## src/rtl/lsu_bus_if.sv

```systemverilog
// Load/store unit bridging the core memory stage to a req/gnt/rvalid data bus.
// Optional bus watchdog enabled by defining LSU_TIMEOUT_EN.
module lsu_bus_if #(
  parameter int unsigned AddressWidth  = 10,
  parameter int unsigned TimeoutCycles = 16
) (
  input  logic                    clk_i,
  input  logic                    rst_ni,
  input  logic                    req_valid_i,
  input  logic                    req_we_i,
  input  logic [2:0]              funct3_i,
  input  logic [AddressWidth-1:0] addr_i,
  input  logic [31:0]             wr_data_i,
  output logic                    stall_o,
  output logic [31:0]             load_data_o,
  output logic                    load_valid_o,
  output logic                    err_o,
  output logic                    bus_req_o,
  output logic                    bus_we_o,
  output logic [AddressWidth-1:0] bus_addr_o,
  output logic [3:0]              bus_be_o,
  output logic [31:0]             bus_wdata_o,
  input  logic                    bus_gnt_i,
  input  logic                    bus_rvalid_i,
  input  logic [31:0]             bus_rdata_i
);

  typedef enum logic [1:0] {IDLE, REQ, WAIT, DONE} state_e;

  state_e                  state_q;
  logic [AddressWidth-1:0] addr_q;
  logic [2:0]              f3_q;
  logic                    legal;
  logic [3:0]              be_next;
  logic [31:0]             wdata_next;
  logic [15:0]             lane_h;
  logic [7:0]              lane_b;
  logic [31:0]             load_ext;
  logic                    complete;
  logic                    timeout_hit;

  assign bus_addr_o = {addr_q[AddressWidth-1:2], 2'b00};

  always_comb begin
    legal      = 1'b0;
    be_next    = 4'b1111;
    wdata_next = wr_data_i;
    case (funct3_i)
      3'b000:         legal = 1'b1;
      3'b001:         legal = ~addr_i[0];
      3'b010:         legal = (addr_i[1:0] == 2'b00);
      3'b100:         legal = ~req_we_i;
      3'b101:         legal = ~req_we_i & ~addr_i[0];
      default:        legal = 1'b0;
    endcase
    case (funct3_i[1:0])
      2'b00: begin
        be_next    = 4'b0001 << addr_i[1:0];
        wdata_next = {4{wr_data_i[7:0]}};
      end
      2'b01: begin
        be_next    = addr_i[1] ? 4'b1100 : 4'b0011;
        wdata_next = {2{wr_data_i[15:0]}};
      end
      default: begin
        be_next    = 4'b1111;
        wdata_next = wr_data_i;
      end
    endcase
  end

  always_comb begin
    lane_h   = addr_q[1] ? bus_rdata_i[31:16] : bus_rdata_i[15:0];
    lane_b   = addr_q[0] ? lane_h[15:8] : lane_h[7:0];
    load_ext = bus_rdata_i;
    case (f3_q)
      3'b000:  load_ext = {{24{lane_b[7]}}, lane_b};
      3'b001:  load_ext = {{16{lane_h[15]}}, lane_h};
      3'b100:  load_ext = {24'b0, lane_b};
      3'b101:  load_ext = {16'b0, lane_h};
      default: load_ext = bus_rdata_i;
    endcase
  end

  always_comb begin
    case (state_q)
      IDLE:    stall_o = req_valid_i & legal;
      REQ:     stall_o = 1'b1;
      WAIT:    stall_o = 1'b1;
      default: stall_o = 1'b0;
    endcase
  end

  // A response only counts once the request has been granted (same cycle in REQ).
  assign complete = bus_rvalid_i & ((state_q == WAIT) | ((state_q == REQ) & bus_gnt_i));

`ifdef LSU_TIMEOUT_EN
  localparam int unsigned CntW = $clog2(TimeoutCycles + 1);
  logic [CntW-1:0] tmo_cnt;

  always_ff @(posedge clk_i or negedge rst_ni) begin
    if (!rst_ni) begin
      tmo_cnt <= '0;
    end else if (state_q == REQ || state_q == WAIT) begin
      tmo_cnt <= tmo_cnt + 1'b1;
    end else begin
      tmo_cnt <= '0;
    end
  end

  assign timeout_hit = (tmo_cnt == CntW'(TimeoutCycles - 1));
`else
  assign timeout_hit = 1'b0;
`endif

  always_ff @(posedge clk_i or negedge rst_ni) begin
    if (!rst_ni) begin
      state_q      <= IDLE;
      addr_q       <= '0;
      f3_q         <= '0;
      bus_we_o     <= 1'b0;
      bus_req_o    <= 1'b0;
      bus_be_o     <= '0;
      bus_wdata_o  <= '0;
      load_data_o  <= '0;
      load_valid_o <= 1'b0;
      err_o        <= 1'b0;
    end else begin
      load_valid_o <= 1'b0;
      err_o        <= 1'b0;
      case (state_q)
        IDLE: begin
          if (req_valid_i) begin
            if (legal) begin
              addr_q      <= addr_i;
              f3_q        <= funct3_i;
              bus_we_o    <= req_we_i;
              bus_be_o    <= be_next;
              bus_wdata_o <= wdata_next;
              bus_req_o   <= 1'b1;
              state_q     <= REQ;
            end else begin
              err_o <= 1'b1;
            end
          end
        end
        REQ, WAIT: begin
          // Completion wins over a timeout landing on the same cycle.
          if (complete) begin
            bus_req_o <= 1'b0;
            if (!bus_we_o) begin
              load_data_o  <= load_ext;
              load_valid_o <= 1'b1;
            end
            state_q <= DONE;
          end else if (timeout_hit) begin
            bus_req_o <= 1'b0;
            err_o     <= 1'b1;
            state_q   <= DONE;
          end else if (state_q == REQ && bus_gnt_i) begin
            bus_req_o <= 1'b0;
            state_q   <= WAIT;
          end
        end
        default: state_q <= IDLE;
      endcase
    end
  end

endmodule
```

## config.mk

```make
export PLATFORM = ihp-sg13g2
export DESIGN_NAME = lsu_bus_if
export DESIGN_NICKNAME = d
export VERILOG_FILES = /design/src/rtl/lsu_bus_if.sv
export SDC_FILE = /design/constraint.sdc
export NUM_CORES = 1
export LEC_CHECK = 0
export BUFFER_PORTS_ARGS = -buffer_cell sg13g2_buf_2
export CAP_MARGIN = 30
export CORE_ASPECT_RATIO = 0.75
export CORE_UTILIZATION = 50
export CTS_CLUSTER_SIZE = 8
export DETAILED_ROUTE_END_ITERATION = 12
export HOLD_SLACK_MARGIN = 0.05
export PLACE_DENSITY = 0.78
export RECOVER_POWER = 100
export SETUP_SLACK_MARGIN = 0.4
export SLEW_MARGIN = 20
export SYNTH_ARGS = -nofsm -noshare
export SYNTH_HDL_FRONTEND = slang
export SYNTH_SLANG_ARGS = --single-unit
```

## constraint.sdc

```tcl
create_clock -name clk_i -period 1.7 [get_ports clk_i]
set_input_delay 0.51 -clock clk_i [delete_from_list [all_inputs] [get_ports clk_i]]
set_output_delay 0.51 -clock clk_i [all_outputs]
set_load 0.005 [all_outputs]
```

==> results of run 1 <==
## how the worst min path moves through the flow
| stage | startpoint | end | slack (ps) |
|---|---|---|---|
| finish | load_data_o[2] | load_data_o[2] | 280 |
| global route | load_data_o[2] | load_data_o[2] | 310 |
| CTS | load_data_o[2] | load_data_o[2] | 290 |
| detailed placement | load_data_o[2] | load_data_o[2] | 280 |
| global placement | load_data_o[4] | load_data_o[4] | 270 |
| floorplan | load_data_o[0] | load_data_o[0] | 270 |
## per-layer routing
| layer | vias up | share of wire [%] | GRT usage [%] |
|---|---|---|---|
| Metal4 | 0 | 2.0 | 0 |
| Metal2 | 1756 | 56 | 24.3 |
| Metal1 | 1919 | - | - |
| Metal5 | - | 0 | 0 |
| Metal3 | 70 | 42 | 14.5 |
## timing repair
item	CTS	global route
pin swaps	5	4
setup buffers	9	9
cloned	0	0
gates resized for setup	12	33
endpoints found under the setup margin	2	64
## cell families after synthesis
| logic type | share of synthesized area, % |
|---|---|
| buf+inv | 9.38 |
| compound gates | 10.5 |
| mux | 17.3 |
| simple gates | 10.0 |
| flops | 52.7 |
| other cells | 0.0898 |
## state kept, by name, indices dropped and copies added (netlist names)
register      cells
bus_be_o          4
bus_wdata_o      32
f3_q              3
addr_q           10
state_q           2
load_valid_o      1
err_o             1
bus_we_o          1
load_data_o      32
bus_req_o         1
## worst min-delay path: stages, from the launching register on
cell	delay [ps]
dfrbpq_1	170
nand2_1	30
o21ai_1	40
## cell type report
cell class / instances / area share (%)
tie: 2 / 0.133
sequential: 87 / 39.0
clock buffer: 17 / 6.86
timing repair buffer: 236 / 23.9
clock inverter: 9 / 0.449
inverter: 31 / 1.54
multi-input combinational: 249 / 28.1
## Yosys cell counts, types with 9 or more instances
| cell type | n | area, sq um |
|---|---|---|
| a21oi_1 | 11 | 99.8 |
| nand2_1 | 32 | 232 |
| and2_1 | 9 | 81.6 |
| mux2_1 | 76 | 1380 |
| a22oi_1 | 27 | 293 |
| buf_1 | 21 | 152 |
| dfrbpq_1 | 87 | 4260 |
| inv_1 | 31 | 169 |
| a221oi_1 | 9 | 131 |
| nor2b_1 | 15 | 136 |
| o21ai_1 | 30 | 272 |
## layout by cell type (no fill, tap or decap)
| master | n |
|---|---|
| nor3_1 | 2 |
| nor2_1 | 6 |
| inv_1 | 40 |
| a22oi_1 | 27 |
| mux2_2 | 1 |
| buf_4 | 1 |
| nand2b_1 | 3 |
| buf_8 | 7 |
| nor2b_2 | 1 |
| nand2_1 | 32 |
| or2_1 | 3 |
| buf_2 | 163 |
| tielo | 2 |
| dfrbpq_1 | 87 |
| nor2_2 | 2 |
| buf_1 | 53 |
| nor4_2 | 1 |
| a21o_1 | 2 |
| buf_16 | 29 |
| and3_1 | 8 |
| nor2b_1 | 15 |
| nand3_1 | 8 |
| o21ai_1 | 30 |
| a221oi_1 | 9 |
| and2_1 | 9 |
| nand3b_1 | 1 |
| a21oi_2 | 4 |
| a21oi_1 | 9 |
| mux2_1 | 76 |
## per-stage QoR
step / TNS, ps / power, W
4_1_cts: 0 / 0.00904
6_report: 0 / 0.00913
2_1_floorplan: 0 / 0.00585
3_3_place_gp: 0 / 0.00682
5_1_grt: -56.4 / 0.00956
3_5_place_dp: 0 / 0.00691
## power breakdown
part           internal [W]  switching [W]  total (W)
registers           0.00411       0.000389    0.00450
clock network       0.00142       0.000652    0.00207
logic               0.00145        0.00110    0.00255
total               0.00698        0.00214    0.00913
==> flow_metrics.py, run 1 <==
metrics = {
    "global_route": {
        "track_usage_pct": 9.42,
        "grt_pass1_vias": 3997,
        "antenna_found_initial": 0,
        "grt_pass1_wl_um": 28300,
        "grt_max_degree": 17,
        "grt.overflow.total": 0,
    },
    "timing": {
        "skew_ps": 5.83,
        "drv_slew": 0,
        "setup_viol": 0,
        "drv_fanout": 1,
        "fin_ws_ps": 15.0,
        "finalCritPeriodShare_pct": 99.1,
        "tightest_slew_ps": 345,
        "rsz0062_at_grt": "true",
        "hold_viol": 0,
        "finalCriticalPeriod_ps": 1680,
        "slew_headroom_pct": 86.2,
        "whs_ps": 281,
        "fmax_mhz": 593,
    },
    "route": {
        "wl_per_cell_um": 30.2,
        "avgViaCountPerCell": 5.94,
        "ant_nets": 0,
        "wirelength_um": 19000,
        "wl_metal2_um": 10600,
        "drtIter0Drc": 222,
        "wl_metal4_um": 381,
        "remaining_drc_errors": 0,
        "dr.pass1.iters": 4,
        "vias": 3745,
        "route.metal3.wl_um": 8060,
    },
    "cells_and_area": {
        "stdcell_area_sq_um": 10900,
        "nFillCells": 666,
        "nNetsFinal": 707,
        "antennaDiodeCount": 0,
        "multi_input_area_sq_um": 3070,
        "drive_gt1_share_pct": 33.1,
        "seqCellArea_sq_um": 4260,
        "syn_to_final_growth_pct": 35.1,
        "stdcell_count": 631,
        "utilization_pct": 70.5,
    },
    "clocking": {
        "cts_made_buffers": 17,
        "clk_pin_slew_ps": 30,
        "postCtsHoldBufs": 0,
        "root_buffer": "buf_8",
        "cts_tree": "built",
        "cts.sinks": 87,
        "h-tree-depth": 4,
        "clk_latency_ps": 290,
        "clock_path_buffers": 2,
    },
    "setup_path": {
        "slowest_stage": "a221oi_1",
        "cp-endpoint": "stall_o",
        "crit_chain": "buf_16 > a221oi_1 > buf_1 > or2_1 > a21oi_2 > a21oi_2 > buf_2",
        "criticalPathCategory": "input pin to output port",
        "start_kind": "input pin",
        "r2r_setup_slack_ps": 480,
        "crit_start": "addr_i[0]",
        "r2r_start": "state_q[0]",
        "cp_num_buf_inv": 3,
        "worst-path-stages": 7,
        "critPathCaptureType": "output port",
        "critPathArrivalTime_ps": 1170,
        "crit_required_ps": 1190,
        "regToRegEndpoint": "bus_wdata_o[8]",
        "max_stage_delay_ps": 160,
        "crit_top_cell": "a21oi_2",
        "reg2regPathDepth": 8,
        "critPathTopFamily": "compound AO/OA/AOI/OAI gates",
        "crit_fanout": 3,
    },
    "power_and_ir_drop": {
        "peakVddDrop_mv": 12.1,
        "p_per_area_nw_per_um2": 836,
        "static-leakage-power_nw": 394,
    },
    "logic_synthesis": {
        "yosysWarnings": 1,
        "synth-main-ff-cell": "dfrbpq_1",
        "syn_area_sq_um": 8090,
        "ys_seq_elements": 87,
        "syn_area_per_cell_sq_um": 19.8,
        "synth_cell_types": 29,
        "yosysSeqAreaShare_pct": 52.7,
        "synthCells": 409,
    },
    "floorplan": {
        "pin_count": 166,
        "core-area_sq_um": 15500,
        "die_x_um": 182,
        "die_h_um": 145,
        "tap_cells": 0,
        "start_util_pct": 52.2,
        "die_area_sq_um": 26400,
        "row_count": 28,
    },
    "job": {
        "max-cap-violations": 0,
    },
    "place": {
        "dpl.cell_count": 587,
        "gp_congestion": 0.542,
        "portBuffers": 163,
        "pre_cts_ws_ps": 19.8,
        "hpwl_um": 15000,
        "place_area_sq_um": 9450,
    },
    "run_status": {
        "status": "complete, but fails checks",
        "violations": "fanout limit",
    },
    "min_path": {
        "hold-path-cell-count": 2,
        "holdCritPathClass": "flop to flop",
    },
}
Power figures use the tool's default switching activity.
==> run 2, diff against run 1 <==
Settings changed: ABC_AREA set to 1, GPL_TIMING_DRIVEN set to 0, PLACE_DENSITY 0.78 to 0.77.
==> run 2 against run 1 <==
Against the previous run:
- the run still ends with fanout limit unresolved
- setup slack improved by 53 ps
- clock skew decreased by 1.7 ps
- sequential power decreased by 2%
- sequential cell count unchanged
- cell count increased by 33%
- critical path depth increased by 1
- global-route usage increased by 1.6 points
- non-clock buffer count increased by 40
- combinational power decreased by 2%
==> flow_metrics.py, run 2 <==
metrics = {
    "global_route": {
        "grt_max_degree": 17,
        "grt.overflow.total": 0,
        "grt_pass1_wl_um": 34200,
        "track_usage_pct": 11.0,
        "grt_pass1_vias": 5017,
        "antenna_found_initial": 0,
    },
    "run_status": {
        "status": "complete, but fails checks",
        "violations": "fanout limit",
    },
    "min_path": {
        "whs_endpoint": "bus_wdata_o[13]",
        "holdCritPathClass": "flop to flop",
        "hold-path-cell-count": 2,
        "min-delay-start": "bus_wdata_o[13]",
    },
    "route": {
        "wirelength_um": 23300,
        "drtIter0Drc": 374,
        "avgViaCountPerCell": 5.80,
        "ant_nets": 0,
        "route.metal3.wl_um": 11100,
        "wl_per_cell_um": 27.7,
        "dr.pass1.iters": 4,
        "vias": 4885,
        "wl_metal4_um": 911,
        "wl_metal2_um": 11200,
        "remaining_drc_errors": 0,
    },
    "clocking": {
        "clock_path_buffers": 2,
        "cts_made_buffers": 17,
        "cts.sinks": 87,
        "clk_latency_ps": 300,
        "cts_tree": "built",
        "postCtsHoldBufs": 0,
        "clk_pin_slew_ps": 30,
        "h-tree-depth": 4,
        "root_buffer": "buf_8",
    },
    "floorplan": {
        "tap_cells": 0,
        "start_util_pct": 51.9,
        "row_count": 29,
        "die_area_sq_um": 27700,
        "die_h_um": 148,
        "die_x_um": 186,
        "pin_count": 166,
        "core-area_sq_um": 16500,
    },
    "setup_path": {
        "criticalPathCategory": "input pin to output port",
        "critPathCaptureType": "output port",
        "critPathArrivalTime_ps": 1120,
        "start_kind": "input pin",
        "regToRegEndpoint": "load_data_o[18]",
        "r2r_setup_slack_ps": 160,
        "crit_start": "funct3_i[1]",
        "crit_fanout": 3,
        "reg2regPathDepth": 11,
        "r2r_start": "addr_q[1]",
        "crit_required_ps": 1190,
    },
    "timing": {
        "drv_fanout": 1,
        "finalCritPeriodShare_pct": 96.0,
        "drv_slew": 0,
        "tightest_slew_ps": 283,
        "rsz0062_at_grt": "true",
        "whs_ps": 284,
        "finalCriticalPeriod_ps": 1630,
        "skew_ps": 4.14,
        "fmax_mhz": 613,
        "hold_viol": 0,
        "slew_headroom_pct": 88.7,
        "setup_viol": 0,
    },
    "logic_synthesis": {
        "synth_common_cells": "243 x nand2_1, 87 x dfrbpq_1, 34 x nor2_1",
        "yosysSeqAreaShare_pct": 49.7,
        "synthCells": 586,
        "syn_area_sq_um": 8580,
        "yosysTopAreaCell": "dfrbpq_1",
        "syn_area_per_cell_sq_um": 14.6,
        "synth_area_leaders": "dfrbpq_1 50%, nand2_1 21%, nand4_1 3.8%",
        "yosysMostFrequentCell": "nand2_1",
        "yosysWarnings": 1,
        "synth_cell_types": 28,
        "ys_seq_elements": 87,
        "synth-main-ff-cell": "dfrbpq_1",
        "synth_top_area_share_pct": 49.7,
    },
    "cells_and_area": {
        "top_regs": "bus_wdata_o: 32 flops, load_data_o: 32 flops, addr_q: 10 flops",
        "nNetsFinal": 918,
        "final_cell_mix": "230 x nand2_1, 162 x buf_1, 94 x buf_2",
        "utilization_pct": 69.0,
        "drive_gt1_share_pct": 18.8,
        "antennaDiodeCount": 0,
        "syn_to_final_growth_pct": 32.8,
        "layout_commonest_cell": "nand2_1",
    },
    "job": {
        "max-cap-violations": 0,
    },
    "power_and_ir_drop": {
        "peakVddDrop_mv": 30.5,
        "p_per_area_nw_per_um2": 789,
        "static-leakage-power_nw": 395,
    },
    "place": {
        "gp_congestion": 0.557,
        "portBuffers": 163,
        "hpwl_um": 18500,
    },
}
## run 2: cell types whose count changed in the layout (fill, tap and decap cells not counted), sizes merged, moves of 11 or more
| cell | before | now |
|---|---|---|
| a21oi | 13 | 25 |
| mux2 | 77 | 8 |
| nand2 | 32 | 247 |
| buf | 253 | 291 |
| nand4 | 0 | 30 |
| nand3 | 8 | 19 |
| nor2 | 8 | 38 |
| a22oi | 27 | 2 |
## run 2: worst max path at each step
stage                            to  cells past startpoint  slack [ps]
floorplan                   stall_o                      6         250
finish                      stall_o                      8          70
global placement    bus_wdata_o[20]                      1        -150
CTS                         stall_o                      8          70
global route              addr_q[9]                      9          20
detailed placement          stall_o                      8        -170
## run 2: what timing repair did
item / 4_1_cts / 5_1_grt
setup endpoints to repair: 63 / 82
pin swaps: 7 / 14
resized for setup: 31 / 56
setup buffers: 10 / 8
## run 2: logic make-up after synthesis
group	Yosys count	share of synthesized area [%]
multiplexers	8	1.69
flip-flops	87	49.7
AND/OR/NAND/NOR	366	33.8
buffers and inverters	74	8.69
XOR/XNOR	1	0.169
other	1	0.0846
AO/OA/AOI/OAI	49	5.86
## run 2: report_power, final
| part | internal (W) | switching (W) |
|---|---|---|
| clock | 0.00142 | 0.000660 |
| combinational | 0.00110 | 0.00139 |
| sequential | 0.00408 | 0.000337 |
| total | 0.00660 | 0.00239 |
## run 2: critical path, stage by stage
cell     delay [ps]
buf_16           60
buf_16           70
buf_16           70
o21ai_1          30
buf_1           110
nand2_2          80
o21ai_1          90
buf_2            90
## run 2: final cells by class
class                           instances  area (sq um)
Fill cell                             858          5130
Sequential cell                        87          4260
Multi-Input combinational cell        424          3570
Timing Repair Buffer                  229          2100
Clock buffer                           17           749
Buffer                                 47           468
Inverter                               27           180
Clock inverter                          9          49.0
Tie cell                                2          14.5
## run 2: per-layer routing
layer / GRT usage (%) / up-vias / share of wire (%)
Metal1: - / 2433 / -
Metal2: 25.5 / 2274 / 48
Metal3: 19.2 / 174 / 48
Metal4: 0 / 4 / 3.9
Metal5: 0 / - / 0.013
## run 2: metrics by stage
step | power [W] | setup slack, ps | cell area (sq um) | TNS, ps | instances
global placement | 0.00692 | -150 | 10100 | -10500 | 750
finish | 0.00899 | 68.2 | 11400 | 0 | 842
CTS | 0.00925 | 74.7 | 11500 | 0 | 834
detailed placement | 0.00710 | -170 | 10400 | -3130 | 798
floorplan | 0.00577 | 246 | 8600 | 0 | 587
global route | 0.00947 | 20.5 | 11400 | 0 | 842
